===== config.mk =====
export PLATFORM = ihp-sg13g2
export DESIGN_NAME = calc_controller
export DESIGN_NICKNAME = d
export VERILOG_FILES = /design/src/rtl/calc_controller.sv
export SDC_FILE = /design/constraint.sdc
export NUM_CORES = 1
export LEC_CHECK = 0
export BUFFER_PORTS_ARGS = -buffer_cell sg13g2_buf_2
export CAP_MARGIN = 20
export CORE_UTILIZATION = 60
export DETAILED_ROUTE_END_ITERATION = 10
export PLACE_DENSITY_LB_ADDON = 0.15
export SYNTH_ARGS = -nofsm -noshare
export SYNTH_HDL_FRONTEND = slang
export SYNTH_SLANG_ARGS = --single-unit

===== constraint.sdc =====
create_clock -name clk -period 2.3 [get_ports clk]
set_input_delay 0.23 -clock clk [delete_from_list [all_inputs] [get_ports clk]]
set_output_delay 0.23 -clock clk [all_outputs]
set_load 0.005 [all_outputs]

===== src/rtl/calc_controller.sv =====
// Single-digit calculator sequencer: operand/operator entry FSM, arithmetic,
// and a time-multiplexed 4-digit common-anode seven-segment display driver.
module calc_controller #(
    parameter int REFRESH_DIV = 100000,
    parameter int CNT_W       = 17
) (
    input  logic       clk,
    input  logic       reset,
    input  logic [3:0] digit,
    input  logic       enter,
    input  logic       clear,
    input  logic [1:0] op_sel,
    output logic [6:0] seg,
    output logic [3:0] an,
    output logic [7:0] result,
    output logic       err,
    output logic [2:0] state
);

    typedef enum logic [2:0] {
        S_A    = 3'b000,
        S_B    = 3'b001,
        S_OP   = 3'b010,
        S_CALC = 3'b011,
        S_SHOW = 3'b100
    } state_t;

    localparam logic [6:0] SEG_BLANK = 7'b1111111;
    localparam logic [6:0] SEG_MINUS = 7'b1111110;
    localparam logic [CNT_W-1:0] CNT_LAST = CNT_W'(REFRESH_DIV - 1);

    function automatic logic [6:0] enc_digit(input logic [3:0] d);
        logic [6:0] s;
        case (d)
            4'd0:    s = 7'b0000001;
            4'd1:    s = 7'b1001111;
            4'd2:    s = 7'b0010010;
            4'd3:    s = 7'b0000110;
            4'd4:    s = 7'b1001100;
            4'd5:    s = 7'b0100100;
            4'd6:    s = 7'b0100000;
            4'd7:    s = 7'b0001111;
            4'd8:    s = 7'b0000000;
            4'd9:    s = 7'b0000100;
            default: s = SEG_BLANK;
        endcase
        return s;
    endfunction

    state_t           state_q, state_d;
    logic [3:0]       a_q, a_d;
    logic [3:0]       b_q, b_d;
    logic [1:0]       op_q, op_d;
    logic [7:0]       result_q, result_d;
    logic             err_q, err_d;
    logic [CNT_W-1:0] cnt_q, cnt_d;
    logic [1:0]       idx_q, idx_d;
    logic [6:0]       seg_q, seg_d;
    logic [3:0]       an_q, an_d;

    logic [3:0] digit_latch;
    logic [7:0] a_ext, b_ext;
    logic [7:0] abs_val;
    logic [3:0] tens, units;
    logic [6:0] content;

    // The entry block can present a transient 10; never store it as an operand.
    assign digit_latch = (digit > 4'd9) ? 4'd0 : digit;
    assign a_ext       = {4'b0000, a_q};
    assign b_ext       = {4'b0000, b_q};

    always_comb begin
        state_d  = state_q;
        a_d      = a_q;
        b_d      = b_q;
        op_d     = op_q;
        result_d = result_q;
        err_d    = err_q;
        if (clear) begin
            state_d  = S_A;
            a_d      = 4'd0;
            b_d      = 4'd0;
            op_d     = 2'd0;
            result_d = 8'd0;
            err_d    = 1'b0;
        end else begin
            case (state_q)
                S_A: if (enter) begin
                    a_d     = digit_latch;
                    state_d = S_B;
                end
                S_B: if (enter) begin
                    b_d     = digit_latch;
                    state_d = S_OP;
                end
                S_OP: if (enter) begin
                    op_d    = op_sel;
                    state_d = S_CALC;
                end
                S_CALC: begin
                    err_d = 1'b0;
                    case (op_q)
                        2'b00:   result_d = a_ext + b_ext;
                        2'b01:   result_d = a_ext - b_ext;
                        2'b10:   result_d = 8'(a_ext * b_ext);
                        default: begin
                            result_d = 8'd0;
                            err_d    = 1'b1;
                        end
                    endcase
                    state_d = S_SHOW;
                end
                S_SHOW: if (enter) begin
                    err_d   = 1'b0;
                    state_d = S_A;
                end
                default: state_d = S_A;
            endcase
        end
    end

    always_comb begin
        if (cnt_q == CNT_LAST) begin
            cnt_d = '0;
            idx_d = idx_q + 2'd1;
        end else begin
            cnt_d = cnt_q + 1'b1;
            idx_d = idx_q;
        end
    end

    // Magnitude is at most 81, so a two-digit decimal split is sufficient.
    assign abs_val = result_q[7] ? (8'd0 - result_q) : result_q;
    assign tens    = 4'(abs_val / 8'd10);
    assign units   = 4'(abs_val % 8'd10);

    always_comb begin
        content = SEG_BLANK;
        case (state_q)
            S_A, S_B: begin
                if (idx_q == 2'd0) content = enc_digit(digit);
            end
            S_OP, S_CALC: begin
                if (idx_q == 2'd0) content = enc_digit({2'b00, op_sel});
            end
            S_SHOW: begin
                if (err_q) begin
                    content = SEG_MINUS;
                end else begin
                    case (idx_q)
                        2'd0:    content = enc_digit(units);
                        2'd1:    content = (tens != 4'd0) ? enc_digit(tens) : SEG_BLANK;
                        2'd2:    content = result_q[7] ? SEG_MINUS : SEG_BLANK;
                        default: content = SEG_BLANK;
                    endcase
                end
            end
            default: content = SEG_BLANK;
        endcase
    end

    assign seg_d = content;
    assign an_d  = ~(4'b0001 << idx_q);

    always_ff @(posedge clk or negedge reset) begin
        if (!reset) begin
            state_q  <= S_A;
            a_q      <= 4'd0;
            b_q      <= 4'd0;
            op_q     <= 2'd0;
            result_q <= 8'd0;
            err_q    <= 1'b0;
            cnt_q    <= '0;
            idx_q    <= 2'd0;
            seg_q    <= SEG_BLANK;
            an_q     <= 4'b1111;
        end else begin
            state_q  <= state_d;
            a_q      <= a_d;
            b_q      <= b_d;
            op_q     <= op_d;
            result_q <= result_d;
            err_q    <= err_d;
            cnt_q    <= cnt_d;
            idx_q    <= idx_d;
            seg_q    <= seg_d;
            an_q     <= an_d;
        end
    end

    assign seg    = seg_q;
    assign an     = an_q;
    assign result = result_q;
    assign err    = err_q;
    assign state  = state_q;

endmodule


# After elaboration in Yosys (flattened, before gate mapping)
# Memories as Yosys holds them, arrays and structs flattened.
# Cells that the tools add are included.
dict set report word_totals {
  ff_bits 52
  rom_bits 336
  in_bits 10
  memories 3
}
dict set report classes {
  add_sub_neg 5
  mul 1
  div 2
  order_cmp 1
  n_eq_ne 16
  shift 1
  mux 32
  bitwise 1
  n_reduce_logical 19
}
# name depth width rd rd_ports_with_merged_regs write_ports line
set memory_table {}
lappend memory_table {{(name not given)} 16 7 1 0 0 34} ;# case (d)
lappend memory_table {{(name not given)} 16 7 1 0 0 34}
lappend memory_table {{(name not given)} 16 7 1 0 0 34}
# op n
set ops {}
lappend ops {{7-bit case mux with 3 select lines} 2}
lappend ops {{7-bit 2-to-1 mux} 4}
lappend ops {{7-bit case mux with 4 select lines} 1}
lappend ops {{4-bit 2-to-1 mux} 6}
lappend ops {{8-bit 2-to-1 mux} 3}
lappend ops {{8-bit case mux with 3 select lines} 1}
lappend ops {{17-bit by 1-bit adder with 17-bit output, second input constant} 1}
lappend ops {{17-bit == test, second input constant} 1}
lappend ops {{17-bit 2-to-1 mux} 1}
lappend ops {{3-bit 2-to-1 mux} 5}
lappend ops {{3-bit case mux with 5 select lines} 1}
lappend ops {{3-bit inequality test, second input constant} 4}
lappend ops {{2-bit nonzero test} 5}
lappend ops {{8-bit by 4-bit divider with 8-bit output, second input constant} 1}
lappend ops {{2-bit == test, second input constant} 4}
lappend ops {{8-bit by 4-bit modulo with 8-bit output, second input constant} 1}
lappend ops {{4-bit by 4-bit multiplier with 8-bit output} 1}
lappend ops {{2-bit AND reduction} 4}
lappend ops {{1-bit by 8-bit subtractor with 8-bit output, first input constant} 1}
lappend ops {{2-bit by 1-bit == test with 1-bit output, second input constant} 3}
lappend ops {{3-bit by 2-bit == test with 1-bit output, second input constant} 2}
lappend ops {{2-bit zero test} 3}
lappend ops {{2-bit 2-to-1 mux} 3}
lappend ops {{4-bit by 4-bit adder with 5-bit output} 1}
lappend ops {{other kinds (15)} 19}

# Longest topological paths before layout
# Gate-level depths: netlist (run 1).
dict set report depth {
  word_depth 8
  mapped_depth 15
}

# Worst setup path before layout (run 1)
# Ideal clock, no wire load.
dict set report synth_path {
  kind {register to register}
  startpoint {reg result_q[1], in the netlist result[1]}
  endpoint {reg seg_q[3], in the netlist seg[3]}
  setup_time_ps 138
  arrival_time_ps 1783
  required_time_ps 2162
  slack_ps 379
  stages_incl_launch_ff 15
  path_buffers 4
  period_less_slack_ps 1921
  path_cell_list {dfrbpq_1 > buf_16 > or4_1 > buf_4 > mux2_1 > a221oi_1 > buf_4 > and2_1 > nor2_1 > a221oi_1 > and4_1 > buf_4 > xnor2_1 > a21o_1 > a221oi_1}
}
dict set report synth_between {
  elab_chain_len 8
  elab_cells_between_ends 11
  cone_classes {add/sub (1); div (2); mux (5); reduce/logical (1); memory (2)}
}
# item line
set synth_lines {}
lappend synth_lines {{start: declaration} 54} ;# logic [7:0] result_q, result_d;
lappend synth_lines {{start signal: assignment} 182} ;# result_q <= result_d;
lappend synth_lines {{1-bit by 8-bit subtractor with 8-bit output} 133} ;# assign abs_val = result_q[7] ? (8'd0 - result_q) : result_q;
lappend synth_lines {{8-bit 2-to-1 mux *} 133}
lappend synth_lines {{8-bit by 4-bit divider with 8-bit output} 134} ;# assign tens = 4'(abs_val / 8'd10);
lappend synth_lines {{memory read 16 x 7 bit / 4-bit nonzero test (equally long branches)} -}
lappend synth_lines {{7-bit 2-to-1 mux} 152} ;# 2'd1: content = (tens != 4'd0) ? enc_digit(tens) : SEG_BLANK;
lappend synth_lines {{7-bit case mux with 3 select lines *} 150} ;# case (idx_q)
lappend synth_lines {{7-bit 2-to-1 mux *} 147} ;# if (err_q) begin
lappend synth_lines {{7-bit case mux with 3 select lines *} 139} ;# case (state_q)
lappend synth_lines {{end signal: assignment} 186} ;# seg_q <= seg_d;
lappend synth_lines {{end: declaration} 58} ;# logic [6:0] seg_q, seg_d;
# Mark *: on every way between the ends. The rest lies on a longest branch, timed or not.
# A chain may end at the register's enable or synchronous reset.

# Worst setup path in the final report (run 1)
dict set report layout_path {
  startpoint {reg result_q[7], in the netlist result[7]}
  endpoint {reg seg_q[6], in the netlist seg[6]}
}
# The elaborated chain is that of the path after synthesis.

==> run_results.csv, run 1 <==
group,metric,value,unit
clock_tree,cts_tree,"done",
finish,nets,673,
routing,finalWirelength,14.26,mm
global_route,overflow,0,
critical_path,worstPathMaxFanout,8,
finish,multi_input_area,4688,um^2
sta,fmax,0.4652,GHz
sta,hold_violations,0,
synthesis,synth_cell_type_count,39,
synthesis,ys_seq_area_frac,0.3175,
sta,final.min_clock_period,2150,ps
clock_tree,cts.sinks,52,
global_route,grt.total_usage,0.08771,
routing,via_per_inst,6.438,
power_and_ir_drop,cellLeakagePower,329.3,nW
floorplan,nWellTaps,0,
power_and_ir_drop,ir_drop,3.198,mV
floorplan,num_io_pins,33,
synthesis,synth_xor_area_frac,0.09047,
synthesis,synth-simple-area-share,0.2780,
routing,wl_per_cell,21.44,um
power_and_ir_drop,p_per_area,209.1,nW/um^2
finish,drive_above_1_share,0.09023,
sta,setup_viol,0,
clock_tree,cts_made_buffers,9,
synthesis,syn_nets,622,
synthesis,netlist_instances,612,
global_route,top_usage_layer,"Metal2",
finish,syn_to_final_growth,3.935,%
clock_tree,cts-root-buf,"buf_4",
global_route,grt_pass1_vias,4119,
synthesis,synth-warning-count,1,
placement,post_dp_cell_area,8129,um^2
floorplan,die_area,22690,um^2
critical_path,cp-end-kind,"flip-flop",
power_and_ir_drop,p_int,1.446,mW
power_and_ir_drop,switching_share,0.1703,
critical_path,cp.arrival,2270,ps
synthesis,synth_area,8023,um^2
power_and_ir_drop,p_comb_frac,0.084,
routing,ant_nets,0,
finish,regArea,2547,um^2
placement,dp_hpwl,11.03,mm
finish,antenna_cells,0,
finish,final_cell_mix,"63 x nor2_1, 61 x o21ai_1, 56 x nand2_1, 56 x buf_1, 52 x dfrbpq_1",
synthesis,synth-compound-area-share,0.1976,
clock_tree,ctsHoldBuffers,0,
synthesis,avgSynthCellArea,13.11,um^2
sta,maxSlewHeadroom,0.8002,
finish,fillers,712,
power_and_ir_drop,power,1.743,mW
synthesis,synth_comb_area_leader,"simple AND/OR/NAND/NOR gates",
critical_path,crit_required,2420,ps
power_and_ir_drop,p_seq_frac,0.715,
min_path,hold_class,"input pin to async pin",
global_route,antenna_found_initial,0,
clock_tree,clockBufferDepth,2,
routing,drt-metal2-wl,7.434,mm
power_and_ir_drop,switching_power,0.2969,mW
global_route,grt_max_degree,9,
run,cap_violations,0,
routing,dr.pass1.iters,5,
sta,worst_pin_slew,501.0,ps
sta,whs,190.6,ps
finish,final_common_cell,"nor2_1",
floorplan,core,13060,um^2
critical_path,critPathKind,"flip-flop to flip-flop",
sta,post-route-period-util,0.9346,
clock_tree,clk_latency,230,ps
synthesis,synthFlopType,"dfrbpq_1",
sta,fin_tns_setup,0,ps
sta,drv_fanout,0,
floorplan,num_rows,30,
outcome,outcome,"completed",
routing,vias,4281,
floorplan,initial_utilization,0.6142,
floorplan,die_x,150.6,um
placement,io_buffers,32,
sta,clock_skew,9.307,ps
critical_path,worst_setup_path_start_kind,"flip-flop",
global_route,grt_util_metal2,0.2254,
finish,fin_util,0.6383,
synthesis,synthMuxAreaShare,0.01809,
global_route,grt_use_metal4,0,
floorplan,die_h,150.6,um
power_and_ir_drop,clockPowerShare,0.201,
global_route,grt_pass1_wl,23.94,mm
sta,finalMaxSlewViolations,0,
clock_tree,htree_levels,3,
finish,final_area,8339,um^2
routing,dr_wl_metal4,544,um
routing,drc,0,
routing,dr.first_iter.drc_count,467,
synthesis,ys_ff_latch,52,
clock_tree,path_clk_slew,50,ps
global_route,use_metal3,0.1355,
routing,wl_metal3,6.282,mm
placement,gp_congestion,0.5018,
==> registers in the layout, summed over array words and instances (netlist names) <==
signal  cells
seg         7
b_q         4
cnt_q      17
result      8
an          4
err         1
a_q         4
op_q        2
state       3
idx_q       2
==> final timing paths <==
check,from,to,slack (ps),cells after the start
max,result[7],seg[6],150,12
min in group clk,enter,state[1],230,3
min reg2reg,cnt_q[4],cnt_q[4],290,1
min,reset,cnt_q[3],190,1
max reg2reg,result[7],seg[6],150,12
max in group asynchronous,reset,seg[5],1400,4
==> stage by stage <==
step                      setup slack [ps]  instances
after floorplan                      378.8        612
after global placement               137.9        645
after detailed placement             71.92        645
after CTS                            70.13        658
after global routing                -41.59        665
final                                150.4        665
==> kinds of logic after synthesis <==
| group | after synthesis |
|---|---|
| AOI/OAI and AO/OA | 157 |
| xor gates and xnor gates | 50 |
| DFF | 52 |
| muxes | 8 |
| and+or+nand+nor | 254 |
| buffers and inverters | 91 |
==> timing repair <==
action / in CTS / in global routing
setup buffers: 0 / 7
endpoints found under the setup margin: 0 / 7
resized for setup: 0 / 2
==> worst max-delay path, stage by stage, from the launching register on <==
cell	delay (ps)
dfrbpq_1	270
buf_1	200
o21ai_1	150
xor2_1	250
and2_1	180
nand3b_1	90
a22oi_1	140
a221oi_1	170
buf_2	130
o21ai_1	90
nand3_1	130
nor4_1	170
nor3_1	80
==> power groups by stage <==
stage / combinational (mW) / clock [mW] / sequential (mW)
detailed placement: 0.146 / 0 / 1.26
global placement: 0.144 / 0 / 1.26
floorplan: 0.0979 / 0 / 1.26
global route: 0.165 / 0.395 / 1.25
CTS: 0.147 / 0.358 / 1.25
finish: 0.147 / 0.350 / 1.25
==> routing by layer <==
metal / part of all wire / vias up
Metal1: - / 2214
Metal2: 0.52 / 1924
Metal3: 0.44 / 143
Metal4: 0.038 / 0
Metal5: 0 / -
==> cell type report <==
class	count	share of cell area
flip-flops and latches	52	0.3055
inverters	39	0.02611
clock inverters	4	0.002611
clock buffers	9	0.01567
multi-input cells	469	0.5622
repair buffers	92	0.08790
==> synth_stat cells (5+ instances only) <==
master     n  area share
nor2b_1   18       0.020
a21oi_1   49       0.055
nand3_1   13       0.015
xor2_1    18       0.033
buf_2      8      0.0090
dfrbpq_1  52        0.32
mux2_1     8       0.018
nand2_1   56       0.051
buf_4      6       0.011
a221oi_1  16       0.029
buf_8      6       0.018
nor4_1     6      0.0081
nand3b_1   8       0.013
nor3_1    16       0.018
a22oi_1   23       0.031
a21o_1     6      0.0095
or2_1     10       0.011
o21ai_1   61       0.069
nor2_1    63       0.057
xnor2_1   32       0.058
and2_1    21       0.024
nand4_1    5      0.0068
buf_1     31       0.028
inv_1     38       0.026
nand2b_1  18       0.020
(Power assumes the default switching activity.)
==> run 2, diff against run 1 <==
CORE_ASPECT_RATIO = 1.5   (was not set)
clock period = 2.6 ns   (was 2.3 ns; I/O delays follow)
==> run_results.csv, run 2 (same netlist as run 1, synthesis figures left out) <==
group,metric,value,unit
outcome,outcome,"completed",
critical_path,worstPathMaxFanout,8,
finish,drive_above_1_share,0.08576,
global_route,overflow,0,
finish,syn_to_final_growth,3.777,%
finish,multi_input_area,4687,um^2
clock_tree,path_clk_slew,30,ps
sta,hold_violations,0,
finish,largest_reg_flops,17,
sta,worst_pin_slew,485.8,ps
sta,fin_tns_setup,0,ps
clock_tree,postCtsSetupBuffers,0,
min_path,hold_class,"flip-flop to flip-flop",
floorplan,die_area,22860,um^2
routing,ant_nets,0,
clock_tree,cts-root-buf,"buf_8",
routing,drc,0,
finish,fillers,741,
clock_tree,clk_latency,180,ps
sta,finalMaxSlewViolations,0,
floorplan,die_x,129.4,um
floorplan,num_io_pins,33,
routing,via_per_inst,6.596,
finish,antenna_cells,0,
floorplan,initial_utilization,0.6098,
clock_tree,cts.sinks,52,
clock_tree,clockBufferDepth,2,
global_route,grt_pass1_wl,24.82,mm
global_route,antenna_found_initial,0,
placement,io_buffers,32,
sta,clock_skew,4.076,ps
finish,final_area,8326,um^2
power_and_ir_drop,p_per_area,204.2,nW/um^2
finish,nets,661,
run,cap_violations,0,
floorplan,num_rows,37,
routing,dr.first_iter.drc_count,266,
sta,fmax,0.4350,GHz
floorplan,die_h,176.6,um
critical_path,cp-end-kind,"flip-flop",
finish,regArea,2547,um^2
finish,regMostFlops,"cnt_q",
routing,finalWirelength,14.98,mm
floorplan,core,13160,um^2
finish,final_common_cell,"nor2_1",
clock_tree,ctsHoldBuffers,0,
routing,dr.pass1.iters,4,
clock_tree,htree_levels,3,
sta,final.min_clock_period,2299,ps
clock_tree,cts_tree,"done",
floorplan,nWellTaps,0,
power_and_ir_drop,ir_drop,2.552,mV
finish,final_cell_mix,"63 x nor2_1, 61 x o21ai_1, 56 x nand2_1, 52 x dfrbpq_1, 49 x a21oi_1",
routing,vias,4307,
routing,wl_per_cell,22.94,um
critical_path,cp.arrival,2330,ps
placement,post_dp_cell_area,8092,um^2
global_route,grt_pass1_vias,4081,
placement,gp_congestion,0.5146,
sta,setup_viol,0,
global_route,grt_max_degree,9,
critical_path,critPathKind,"flip-flop to flip-flop",
critical_path,worst_setup_path_start_kind,"flip-flop",
sta,rsz0062_at_grt,"false",
sta,maxSlewHeadroom,0.8063,
global_route,grt.total_usage,0.09307,
sta,post-route-period-util,0.8842,
placement,dp_hpwl,11.94,mm
power_and_ir_drop,cellLeakagePower,331.7,nW
critical_path,crit_required,2630,ps
sta,drv_fanout,0,
clock_tree,ctsResizeCount,0,
clock_tree,cts_made_buffers,9,
-- run 2: area by class of cell --
type | count | area share
clock buffer | 9 | 0.02550
clock inverter | 4 | 0.002615
inverter | 39 | 0.02615
multi-input combinational | 469 | 0.5629
sequential | 52 | 0.3059
timing repair buffer | 80 | 0.07692
-- run 2: final timing paths --
| path | start | end | slack [ps] | cells past startpoint |
|---|---|---|---|---|
| hold reg to reg | cnt_q[4] | cnt_q[4] | 280 | 1 |
| hold / removal | cnt_q[4] | cnt_q[4] | 280 | 1 |
| setup reg to reg | result[0] | seg[3] | 300 | 11 |
| setup / recovery | result[0] | seg[3] | 300 | 11 |
| min in group asynchronous | reset | a_q[3] | 330 | 1 |
| max in group asynchronous | reset | result[4] | 1720 | 3 |
-- run 2: through the flow --
stage	instances	hold WS (ps)	setup slack [ps]	total power [mW]	utilization
after floorplan	612	254.9	678.8	1.198	-
after global placement	640	267.4	418.8	1.245	0.6150
after detailed placement	640	272.8	376.6	1.248	0.6150
after CTS	653	283.1	351.1	1.710	0.6328
after global routing	653	292.7	119.5	1.754	0.6328
final	653	277.7	301.1	1.700	0.6328
-- run 2: report_power, final --
part / internal, mW / switching [mW]
Sequential: 1.10 / 0.00892
Clock: 0.260 / 0.202
Combinational: 0.0544 / 0.0772
-- run 2: metal layers --
metal | GRT usage | vias up | routed length, um
Metal1 | - | 2194 | -
Metal2 | 0.2639 | 1928 | 8422
Metal3 | 0.1163 | 185 | 5356
Metal4 | 0.007409 | 0 | 1199
Metal5 | 0 | - | 0
-- run 2: worst max-delay path: stages, from the launching register on --
cell	delay, ps
dfrbpq_1	220
or4_1	290
mux2_1	150
a221oi_1	310
buf_2	230
and2_1	120
nor2_1	40
a221oi_1	150
and4_1	260
xnor2_1	120
a21o_1	140
a221oi_1	130
